[config.mk]
export PLATFORM = asap7
export DESIGN_NAME = hazard_scoreboard
export DESIGN_NICKNAME = d
export VERILOG_FILES = /design/src/rtl/hazard_scoreboard.sv
export SDC_FILE = /design/constraint.sdc
export NUM_CORES = 1
export LEC_CHECK = 0
export ABC_AREA = 1
export BUFFER_PORTS_ARGS = -buffer_cell BUFx2_ASAP7_75t_R
export CELL_PAD_IN_SITES_DETAIL_PLACEMENT = 0
export CELL_PAD_IN_SITES_GLOBAL_PLACEMENT = 1
export CORE_MARGIN = 1.2
export CORE_UTILIZATION = 45
export CORNER = BC
export CTS_CLUSTER_DIAMETER = 25
export DETAILED_ROUTE_END_ITERATION = 16
export GPL_TIMING_DRIVEN = 1
export HOLD_SLACK_MARGIN = 5.0
export PLACE_DENSITY = 0.84
export SLEW_MARGIN = 20
export SYNTH_ARGS = -nofsm -noshare
export SYNTH_HDL_FRONTEND = slang
export SYNTH_SLANG_ARGS = --single-unit
[constraint.sdc]
# times in ps, capacitances in fF
create_clock -name clk -period 310 [get_ports clk]
set_input_delay 15.5 -clock clk [delete_from_list [all_inputs] [get_ports clk]]
set_output_delay 15.5 -clock clk [all_outputs]
set_load 2 [all_outputs]
[src/rtl/hazard_scoreboard.sv]
// hazard_scoreboard: decode-stage RAW hazard unit for the 5-stage MIPS pipeline.
// Latency: stall is combinational from ID inputs and shadow state; fwd_a/fwd_b are
// registered and valid while the consumer sits in EX. Backpressure: stall holds PC/IF-ID
// and inserts a bubble into ID/EX; flush always overrides stall.
// Ports: clk, rst_n (async active-low); ir_id/id_valid/re1/re2/we_id/wr_id/ld_id/flush
// describe the ID instruction; stall, fwd_a, fwd_b and stall_cnt (saturating) are outputs.
// Build option: define HAZ_FORWARD_EN to compile in forwarding; stalls then occur only on
// load-use. Without it, every RAW hazard against EX or MEM stalls and the selects are 0.
module hazard_scoreboard #(
  parameter int CNT_W = 16
) (
  input  logic             clk,
  input  logic             rst_n,
  input  logic [31:0]      ir_id,
  input  logic             id_valid,
  input  logic             re1,
  input  logic             re2,
  input  logic             we_id,
  input  logic [4:0]       wr_id,
  input  logic             ld_id,
  input  logic             flush,
  output logic             stall,
  output logic [1:0]       fwd_a,
  output logic [1:0]       fwd_b,
  output logic [CNT_W-1:0] stall_cnt
);

  // Shadow pipeline of in-flight destinations. The MEM-stage load flag is not kept:
  // load data is available on the MEM/WB path, so a load in MEM is never a stall cause.
  logic             ex_v_q, ex_v_d;
  logic [4:0]       ex_rd_q, ex_rd_d;
  logic             ex_ld_q, ex_ld_d;
  logic             mem_v_q;
  logic [4:0]       mem_rd_q;
  logic [CNT_W-1:0] cnt_q, cnt_d;

  logic [4:0] rs, rt;
  logic       ex_live, mem_live;
  logic       hit_ex_a, hit_ex_b, hit_mem_a, hit_mem_b;
  logic       hazard;
  logic       load_ex;
  logic       unused_ir;

  assign rs = ir_id[25:21];
  assign rt = ir_id[20:16];
  // Only the register fields are decoded here.
  assign unused_ir = ^{ir_id[31:26], ir_id[15:0]};

  // $0 is hardwired, so a producer of $0 never creates a dependence.
  assign ex_live  = ex_v_q  && (ex_rd_q  != 5'd0);
  assign mem_live = mem_v_q && (mem_rd_q != 5'd0);

  assign hit_ex_a  = id_valid && re1 && ex_live  && (rs == ex_rd_q);
  assign hit_ex_b  = id_valid && re2 && ex_live  && (rt == ex_rd_q);
  assign hit_mem_a = id_valid && re1 && mem_live && (rs == mem_rd_q);
  assign hit_mem_b = id_valid && re2 && mem_live && (rt == mem_rd_q);

  assign stall   = hazard && !flush;
  assign load_ex = !stall && !flush;

  always_comb begin
    ex_v_d  = 1'b0;
    ex_rd_d = 5'd0;
    ex_ld_d = 1'b0;
    if (load_ex) begin
      ex_v_d  = id_valid && we_id;
      ex_rd_d = wr_id;
      ex_ld_d = ld_id;
    end
  end

  always_comb begin
    cnt_d = cnt_q;
    if (stall && (cnt_q != {CNT_W{1'b1}})) begin
      cnt_d = cnt_q + 1'b1;
    end
  end

  always_ff @(posedge clk or negedge rst_n) begin
    if (!rst_n) begin
      ex_v_q   <= 1'b0;
      ex_rd_q  <= 5'd0;
      ex_ld_q  <= 1'b0;
      mem_v_q  <= 1'b0;
      mem_rd_q <= 5'd0;
      cnt_q    <= '0;
    end else begin
      mem_v_q  <= ex_v_q;
      mem_rd_q <= ex_rd_q;
      ex_v_q   <= ex_v_d;
      ex_rd_q  <= ex_rd_d;
      ex_ld_q  <= ex_ld_d;
      cnt_q    <= cnt_d;
    end
  end

  assign stall_cnt = cnt_q;

`ifdef HAZ_FORWARD_EN
  logic [1:0] sel_a, sel_b;
  logic [1:0] fwd_a_q, fwd_a_d, fwd_b_q, fwd_b_d;

  // Only a load still in EX has no result to forward yet.
  assign hazard = ex_ld_q && (hit_ex_a || hit_ex_b);

  // Nearest producer wins: EX/MEM result over MEM/WB result.
  always_comb begin
    sel_a = 2'd0;
    sel_b = 2'd0;
    if (hit_ex_a)       sel_a = 2'd1;
    else if (hit_mem_a) sel_a = 2'd2;
    if (hit_ex_b)       sel_b = 2'd1;
    else if (hit_mem_b) sel_b = 2'd2;
  end

  always_comb begin
    fwd_a_d = 2'd0;
    fwd_b_d = 2'd0;
    if (load_ex && id_valid) begin
      fwd_a_d = sel_a;
      fwd_b_d = sel_b;
    end
  end

  always_ff @(posedge clk or negedge rst_n) begin
    if (!rst_n) begin
      fwd_a_q <= 2'd0;
      fwd_b_q <= 2'd0;
    end else begin
      fwd_a_q <= fwd_a_d;
      fwd_b_q <= fwd_b_d;
    end
  end

  assign fwd_a = fwd_a_q;
  assign fwd_b = fwd_b_q;
`else
  logic unused_ld;

  // No bypass network: hold the consumer until the producer reaches write-through WB.
  assign hazard    = hit_ex_a || hit_ex_b || hit_mem_a || hit_mem_b;
  assign fwd_a     = 2'd0;
  assign fwd_b     = 2'd0;
  assign unused_ld = ex_ld_q;
`endif

endmodule

==> key figures, run 1 <==
Status
  – Outcome: finished clean

Logic synthesis
  – Synth warnings: 1
  – Synth area leader: DFFASRHQNx1
  – Mapped cell area: 29.52 sq um
  – Top FF cell, synth: DFFASRHQNx1
  – Distinct cells, synth: 28
  – Register area share after synthesis: 0.3595
  – Synth Instances: between 200 and 250
  – Most common library cells after synthesis: OAI21x1, DFFASRHQNx1, INVx1
  – Flops & latches, synth: 28
  – Top cells by area, synth: DFFASRHQNx1, OAI21x1, XNOR2x2
  – Syn Area/Cell: around 0.14 sq um
  – Synth async-reset ratio: 1.000
  – Most numerous cell in the Yosys netlist: OAI21x1
  – Share of the synthesized area in the top cell type: 0.3595

Timing
  – Minimum clock period: 236.3 ps
  – Unrepaired setup endpoints after global routing: false
  – Period utilization: 0.7624
  – Slew @ Worst Pin: 131.7 ps
  – Post-Route Setup TNS: 0 ps
  – Final worst setup slack: ~74 ps
  – Slew Limit Fails: 0
  – Final Skew: 5.010 ps
  – Final setup violation count: 0
  – Max-Slew Margin vs Limit: 0.5885
  – Hold Violations, Final: 0
  – Max Clk Rate: 4231 MHz

Setup path
  – Element type at the critical path end: register
  – CP max FO: 16
  – Startpoint types: register
  – Worst setup path category: reg2reg
  – Worst EP arrival: 262 ps
  – Reg2reg start: mem_rd_q[1]$_DFF_PN0_
  – Critical path startpoint: mem_rd_q[1]$_DFF_PN0_
  – Required time of the critical path: roughly 340 ps

Clocking
  – Register clock-pin slew on the reported worst setup and hold paths: roughly 37 ps
  – Clock buffer depth: 2
  – Total CTS buffers: 3
  – Post-CTS sizing: 0
  – Clock root cell: BUFx2
  – H-Tree Depth: 1
  – Worst-Skew Late Latency: approximately 39 ps
  – CTS Hold Bufs: 17
  – Sink Count: 28
  – Setup repair bufs after CTS: 0
  – CTS tree: done

Finish
  – Layout Cells excl Fill: 349
  – N_diodes: 0
  – Layout cell share with drive strength beyond 1: 0.3711
  – Nets: ~340
  – Fillcell total: 382
  – Core Util, Final: 0.5756
  – Area Growth Syn to Fin: 22.82%

Global routing
  – Total grt overflow: 0
  – Vias in the first global route: 1991
  – Largest net degree at the start of global routing: 29
  – Total GRT Usage: 0.05722
  – First-pass GRT wire length: 832 um

Placement
  – Inst Count DP: roughly 330
  – Worst slack, placed: 78.06 ps
  – # port buffers: 38
  – GP Congestion: 0.5256
  – Post-DP HPWL: ~400 um

Pwr
  – Net Sw Frac: 0.3444
  – Internal power: 0.0001426 W
  – Power Density: 5998 nW/um^2
  – Leak: 19.22 nW
  – Clock share of power: 0.316
  – Switching pwr: ~0.000075 W
  – Power share of the combinational group: 0.263
  – Sequential share of power: 0.421
  – Max VDD drop: around 2.1 mV

Routing
  – Router iterations before antenna repair: 2
  – Via count: 1929
  – DRT antenna net count: 0
  – Routed wire per std cell: 1.407 um
  – DRC Markers: 0
  – Routed wire length: 491 um
  – Initial detailed-routing violation count: 30
  – DR vias/cell: roughly 5.5

Floorplan
  – Die area: 110.3 sq um
  – # rows: 29
  – Initial core utilization: 0.4686
  – IO Count: 66
  – Core area: between 60 and 70 sq um
  – Die Ht: 10.50 um
  – Die X: ~11 um

Hold path
  – Hold crit path type: in2async

Job
  – Max-cap violation count: 0
## logic make-up after synthesis
family                 count (synthesis)  share of synthesized area
AO/OA/AOI/OAI                         41                     0.1565
AND/OR/NAND/NOR                       72                     0.2598
other                                  2                   0.002963
flip-flops                            28                     0.3595
XOR/XNOR                              27                     0.1467
buffers and inverters                 38                    0.07457
## cell usage in the layout, fill, tap and decap left out, drive strengths merged
| cell | instances |
|---|---|
| NAND2 | 22 |
| DFFASRHQN | 28 |
| XOR2 | 13 |
| OAI21 | 32 |
| TIEHI | 28 |
| OR2 | 1 |
| OA21 | 1 |
| NAND3 | 6 |
| INV | 31 |
| AOI21 | 3 |
| AND3 | 5 |
| NOR2 | 25 |
| XNOR2 | 14 |
| AND4 | 1 |
| TIELO | 4 |
| AND2 | 8 |
| BUF | 60 |
| AO21 | 5 |
| NOR3 | 4 |
## registers in the layout (all words and copies together), names as in the netlist
signal     flops
ex_v_q         1
mem_v_q        1
mem_rd_q       5
ex_rd_q        5
stall_cnt     16
## critical path, stage by stage, from the launching register on
cell and delay, ps:
DFFASRHQNx1 60, AND2x2 22, NOR2x1 8, NAND2x1 12, INVx1 9, NAND2x1 11, AOI21x1 11, OAI21x1 59
OAI21x1 17, OAI21x1 8
## power by group through the flow
stage                     Combinational (W)   Clock, W  Sequential [W]
after floorplan                   0.0000400          0       0.0000933
final                             0.0000571  0.0000688       0.0000915
after CTS                         0.0000572  0.0000699       0.0000915
after global routing              0.0000604  0.0000727       0.0000920
after detailed placement          0.0000527          0       0.0000942
after global placement            0.0000522          0       0.0000942
## metal layers
| layer | routed length (um) | up-vias | global-route usage |
|---|---|---|---|
| M7 | 0 | - | 0 |
| M6 | 0 | 0 | 0 |
| M5 | 26 | 0 | 0.02274 |
| M4 | 27 | 26 | 0.01352 |
| M3 | 244 | 76 | 0.1178 |
| M2 | 192 | 1055 | 0.1237 |
| M1 | - | 772 | - |
## cell type report
cell class	count	area, sq um	area share
Clock buffer	4	0.3937	0.01086
Inverter	31	1.443	0.03981
Multi-Input combinational cell	140	16.62	0.4584
Sequential cell	28	10.61	0.2927
Tap cell	58	1.691	0.04664
Tie cell	32	1.400	0.03860
Timing Repair Buffer	56	4.097	0.1130
## per-stage QoR
stage / hold slack, ps / instance area (sq um) / power (W)
5_1_grt: 6.774 / 36.26 / 0.0002251
6_report: 2.877 / 36.26 / 0.0002175
3_5_place_dp: 27.81 / 34.63 / 0.0001469
4_1_cts: 6.695 / 36.26 / 0.0002187
3_3_place_gp: 27.80 / 34.63 / 0.0001464
2_1_floorplan: -1.404 / 30.84 / 0.0001333
## worst paths after layout
path | endpoint | slack (ps) | cells past startpoint
setup / recovery | stall_cnt[5]$_DFFE_PN0P_ | 74 | 9
hold / removal | stall_cnt[11]$_DFFE_PN0P_ | 3 | 3
setup reg to reg | stall_cnt[5]$_DFFE_PN0P_ | 74 | 9
hold reg to reg | mem_v_q$_DFF_PN0_ | 35 | 1
max in group asynchronous | ex_rd_q[1]$_DFF_PN0_ | 278 | 3
min in group clk | ex_rd_q[1]$_DFF_PN0_ | 9 | 4
(Power assumes the default switching activity.)
==> inputs of run 2 (changes only) <==
Settings changed: CORE_UTILIZATION 45 to 42, PLACE_DENSITY 0.84 to 0.79.
Clock period 310 ps to 244 ps, I/O delays scaled along.
==> run 2 against run 1 <==
  * Utilization down 3.3 points
  * Critical path type unchanged
  * Hold slack better by 4.3 ps
  * Wire length up 1.2%
  * Register-to-register slack worse by 55 ps
  * Die area up 5.5%
  * Power up 18%
  * Clock skew down 0.25 ps
  * First-iteration DRC count up 10%
  * Worst setup slack worse by 55 ps
  * Combinational power up 32%
  * Clock-buffer cell count down 1
  * Non-clock buffer count up 4
==> key figures, run 2 (synthesis gave the netlist of run 1 again) <==
Status
  – Outcome: finished clean

Floorplan
  – Die X: between 10 and 15 um
  – # rows: 30
  – Initial core utilization: 0.4383
  – IO Count: 66
  – Die Ht: around 11 um
  – Core area: around 67 sq um
  – Die area: 116.3 sq um

Routing
  – DR vias/cell: approximately 5.5
  – DRC Markers: 0
  – Initial detailed-routing violation count: 33
  – DRT antenna net count: 0
  – Routed wire per std cell: 1.404 um
  – Router iterations before antenna repair: 2
  – Via count: 1931
  – Routed wire length: between 400 and 500 um

Setup path
  – Startpoint types: register
  – Register-to-register setup slack: between 15 and 20 ps
  – Worst setup path category: reg2reg
  – Critical path startpoint: stall_cnt[1]$_DFFE_PN0P_
  – Reg2reg start: stall_cnt[1]$_DFFE_PN0P_
  – CP max FO: 15
  – Worst EP arrival: 258 ps
  – Setup crit end: stall_cnt[3]$_DFFE_PN0P_
  – Reg2Reg Depth: 8
  – Element type at the critical path end: register
  – R2R Path End: stall_cnt[3]$_DFFE_PN0P_
  – Required time of the critical path: 277 ps

Job
  – Max-cap violation count: 0

Placement
  – Post-DP HPWL: 401.3 um
  – Inst Count DP: approximately 330
  – # port buffers: 38
  – GP Congestion: 0.5762

Finish
  – Commonest non-fill, non-tap cell in the layout: BUFx2
  – Max reg flops: 16
  – Commonest cells after routing, fill and taps aside: BUFx2, OAI21x1, DFFASRHQNx1, TIEHIx1, INVx1
  – Layout cell share with drive strength beyond 1: 0.3776
  – Core Util, Final: 0.5422
  – Fillcell total: 426
  – Area Growth Syn to Fin: 23.71%
  – Multi-input gate area: approximately 17 sq um
  – Nets: 341
  – Layout Cells excl Fill: 354
  – Register Area: 10.61 sq um
  – N_diodes: 0

Global routing
  – Total GRT Usage: 0.05550
  – Vias in the first global route: 1894
  – First-pass GRT wire length: 821 um
  – Total grt overflow: 0
  – Largest net degree at the start of global routing: 29

Pwr
  – Sequential share of power: 0.449
  – Max VDD drop: ~2.5 mV
  – Clock share of power: 0.258
  – Total power: 0.0002566 W
  – Internal power: around 0.00016 W
  – Power Density: 7026 nW/um^2
  – Switching pwr: 0.00009242 W
  – Power share of the combinational group: 0.293
  – Net Sw Frac: 0.3601
  – Leak: 19.61 nW

Timing
  – Final Skew: between 4 and 5 ps
  – Post-Route Setup TNS: 0 ps
  – Hold Violations, Final: 0
  – Slew Limit Fails: 0
  – Final setup violation count: 0
  – Max Clk Rate: approximately 4400 MHz
  – Unrepaired setup endpoints after global routing: false
  – Slew @ Worst Pin: 97.83 ps
  – Period utilization: 0.9242
  – Max-Slew Margin vs Limit: 0.6943
  – Minimum clock period: between 200 and 250 ps

Clocking
  – Clock root cell: BUFx2
  – Worst-Skew Late Latency: roughly 38 ps
  – CTS tree: done
  – Register clock-pin slew on the reported worst setup and hold paths: 34 ps
  – Clock buffer depth: 2
  – Setup repair bufs after CTS: 0
  – Sink Count: 28
  – H-Tree Depth: 1
  – Total CTS buffers: 3

Hold path
  – Hold crit path type: in2reg
## run 2: cell types whose count changed in the layout (fill, tap and decap cells not counted)
cell    previous run  this run
BUFx2             58        60
BUFx6f             0         1
BUFx8              1         0
BUFx3              1         2
## run 2: metrics by stage
step	area (sq um)	setup WS, ps	hold slack [ps]
floorplan	30.84	24.92	-4.704
global placement	34.92	28.40	24.30
detailed placement	34.92	27.06	24.89
CTS	36.45	19.58	5.733
global route	36.52	12.21	5.148
finish	36.52	18.51	7.172
## run 2: power groups by stage
stage | Sequential [W] | Combinational (W) | Clock, W
floorplan | 0.000119 | 0.0000508 | 0
global route | 0.000116 | 0.0000791 | 0.0000710
CTS | 0.000115 | 0.0000750 | 0.0000673
detailed placement | 0.000119 | 0.0000688 | 0
global placement | 0.000119 | 0.0000685 | 0
finish | 0.000115 | 0.0000751 | 0.0000662
## run 2: worst min path at each step
stage / to / cells past startpoint / from
2_1_floorplan: ex_rd_q[0]$_DFF_PN0_ / 0 / rst_n
3_3_place_gp: ex_v_q$_DFF_PN0_ / 2 / we_id
3_5_place_dp: ex_v_q$_DFF_PN0_ / 2 / we_id
4_1_cts: ex_rd_q[2]$_DFF_PN0_ / 4 / wr_id[2]
5_1_grt: ex_rd_q[1]$_DFF_PN0_ / 4 / wr_id[1]
6_report: ex_rd_q[1]$_DFF_PN0_ / 4 / wr_id[1]
## run 2: layer usage
metal | GRT usage | wire length (um) | vias up
M3 | 0.1054 | 235 | 74
M7 | 0 | 0 | -
M6 | 0 | 0 | 0
M1 | - | - | 779
M5 | 0.02646 | 32 | 0
M4 | 0.01276 | 32 | 27
M2 | 0.1269 | 197 | 1051
## run 2: layout make-up
cell class                 count  share of cell area
clock buffer                   3            0.005988
tie                           32             0.03832
tap                           60             0.04790
sequential                    28              0.2906
timing repair buffer          60              0.1226
multi-input combinational    140              0.4551
inverter                      31             0.03952
## run 2: repair_timing
| item | 4_1_cts | 5_1_grt |
|---|---|---|
| gates resized for setup | 0 | 0 |
| hold buffers | 18 | 1 |
| endpoints found under the hold margin | 37 | 1 |
## run 2: worst max-delay path: stages, from the launching register on
cell and delay (ps):
DFFASRHQNx1 57, NOR2x2 21, NAND3x2 17, NOR2x2 18, NAND3x2 21, NOR3x2 16, BUFx3 30, OAI21x1 19
OAI21x1 10
==> inputs of run 3 (changes only) <==
Settings changed: CORE_ASPECT_RATIO set to 1.4.
==> run 3 against run 2 <==
  * Sequential share of layout area down 0.56 points
  * Hold slack better by 1.2 ps
  * Non-clock buffer count rose by 4
  * Final cell count increased by 4.8%
  * Cell area increased by 2.0%
  * Clock-buffer cell count unchanged
  * Combinational power is 2% higher
  * Utilization rose by 0.35 points
  * Worst setup slack better by 0.21 ps
  * Register-to-register slack better by 4 ps
  * Clock skew is 0.65 ps lower
  * Critical endpoint is now stall
==> key figures, run 3 (synthesis gave the netlist of run 1 again) <==
Global routing
  – First-pass GRT wire length: 859 um
  – Total GRT Usage: 0.05729
  – Vias in the first global route: ~1.9k
  – Total grt overflow: 0
  – Largest net degree at the start of global routing: 29

Timing
  – Max Clk Rate: approximately 4400 MHz
  – Minimum clock period: 225.3 ps
  – Period utilization: 0.9233
  – Slew @ Worst Pin: 91.66 ps
  – Unrepaired setup endpoints after global routing: false
  – Final Skew: 4.111 ps
  – Post-Route Setup TNS: 0 ps
  – Max-Slew Margin vs Limit: 0.7136
  – Slew Limit Fails: 0
  – Final setup violation count: 0
  – Hold Violations, Final: 0

Floorplan
  – Die X: 9.486 um
  – # rows: 36
  – Initial core utilization: 0.4327
  – IO Count: 66
  – Die Ht: ~12 um
  – Die area: 116.9 sq um
  – Core area: about 70 sq um

Routing
  – DR vias/cell: 5.105
  – Initial detailed-routing violation count: 20
  – DRC Markers: 0
  – Routed wire length: 523 um
  – M4 Wirelength: 29 um
  – M2 wire length: 180 um
  – Router iterations before antenna repair: 3
  – Routed wire per std cell: 1.410 um
  – M3 Routed Length: roughly 290 um
  – DRT antenna net count: 0
  – Via count: about 1.9k

Pwr
  – Power share of the combinational group: 0.288
  – Sequential share of power: 0.433
  – Power Density: 7161 nW/um^2
  – Leak: between 15 and 20 nW
  – Clock share of power: 0.279
  – Max VDD drop: 2.363 mV
  – Net Sw Frac: 0.3705
  – Internal power: between 0.00015 and 0.0002 W
  – Switching pwr: 0.00009880 W

Finish
  – Area Growth Syn to Fin: 26.13%
  – Layout cell share with drive strength beyond 1: 0.3880
  – N_diodes: 0
  – Commonest cells after routing, fill and taps aside: BUFx2, OAI21x1, DFFASRHQNx1, TIEHIx1, INVx1
  – Max reg flops: 16
  – Design area: 37.24 sq um
  – Nets: 345
  – Commonest non-fill, non-tap cell in the layout: BUFx2
  – Fillcell total: 411

Placement
  – GP Congestion: 0.5275
  – Placement Cell Area: 35.27 sq um
  – # port buffers: 38
  – Post-DP HPWL: 416.2 um

Clocking
  – Register clock-pin slew on the reported worst setup and hold paths: 36 ps
  – H-Tree Depth: 1
  – Sink Count: 28
  – CTS tree: done
  – Clock root cell: BUFx2
  – Worst-Skew Late Latency: 39 ps
  – Post-CTS sizing: 0
  – Clock buffer depth: 2
  – Total CTS buffers: 3

Job
  – Max-cap violation count: 0

Setup path
  – Required time of the critical path: 232 ps
  – Startpoint types: register
  – Worst setup path category: reg2out
  – Worst EP arrival: 213 ps
  – Crit-path slowest cell: DFFASRHQNx1
  – Element type at the critical path end: primary output
  – Largest stage delay, worst path: 58 ps
  – CP cell instances: XNOR2x2, NOR2x1, NAND2x1, NOR2x1, OAI21x1, AOI21x1, BUFx2
  – CP max FO: 4
  – CP top delay family: flip-flops
  – Crit path buf inv count: 1
  – Critical path's most frequent cell: NOR2x1

Status
  – Outcome: finished clean

Hold path
  – Hold crit path type: in2reg
run 3: cell types whose count changed in the layout (fill, tap and decap cells not counted), sizes merged:
cell / delta
BUF: +4
INV: +1
run 3: path summary, 6_finish.rpt:
| path | from | end | slack, ps | depth (start not counted) |
|---|---|---|---|---|
| worst max-delay path | mem_rd_q[4]$_DFF_PN0_ | stall | 19 | 7 |
| worst min-delay path | id_valid | ex_v_q$_DFF_PN0_ | 8 | 4 |
| worst max register to register | stall_cnt[1]$_DFFE_PN0P_ | stall_cnt[13]$_DFFE_PN0P_ | 22 | 8 |
| worst min register to register | ex_v_q$_DFF_PN0_ | mem_v_q$_DFF_PN0_ | 36 | 1 |
| max in group asynchronous | rst_n | mem_v_q$_DFF_PN0_ | 205 | 4 |
| min in group asynchronous | rst_n | stall_cnt[9]$_DFFE_PN0P_ | 14 | 4 |
run 3: what timing repair did:
action,4_1_cts,5_1_grt
setup buffers,0,0
hold endpoints to repair,36,0
hold buffers,23,0
run 3: tightest hold or removal path, cell delays in order:
cell	delay (ps)
BUFx2	10
BUFx2	15
AND3x1	12
BUFx2	13
run 3: area by class of cell:
type | instances | area (sq um) | area share
clock buffers | 3 | 0.2187 | 0.005873
clock inverters | 1 | 0.07290 | 0.001958
inverters | 31 | 1.443 | 0.03876
multi-input cells | 140 | 16.62 | 0.4464
flip-flops and latches | 28 | 10.61 | 0.2850
well taps | 72 | 2.100 | 0.05638
tie cells | 32 | 1.400 | 0.03759
repair buffers | 64 | 4.768 | 0.1280
run 3: stage by stage:
stage	setup WS (ps)	total power, W	util	hold WS (ps)	std cells
6_report	18.72	0.0002667	0.5457	8.328	371
3_5_place_dp	26.90	0.0001879	0.5169	25.43	344
4_1_cts	15.90	0.0002677	0.5457	7.734	371
5_1_grt	7.931	0.0002764	0.5457	6.427	371
3_3_place_gp	28.55	0.0001875	0.5169	25.37	344
2_1_floorplan	24.92	0.0001694	-	-4.704	238
run 3: power groups by stage:
| stage | logic [W] | clock network [W] | registers [W] |
|---|---|---|---|
| after global placement | 0.0000686 | 0 | 0.000119 |
| after global routing | 0.0000807 | 0.0000798 | 0.000116 |
| after floorplan | 0.0000508 | 0 | 0.000119 |
| after detailed placement | 0.0000690 | 0 | 0.000119 |
| after CTS | 0.0000770 | 0.0000752 | 0.000116 |
| final | 0.0000769 | 0.0000744 | 0.000115 |
run 3: metal layers:
metal,track usage,share of wire,up-vias
M1,-,-,789
M2,0.1140,0.34,1008
M3,0.1307,0.54,69
M4,0.01128,0.055,28
M5,0.01999,0.054,0
M6,0,0,0
M7,0,0,-
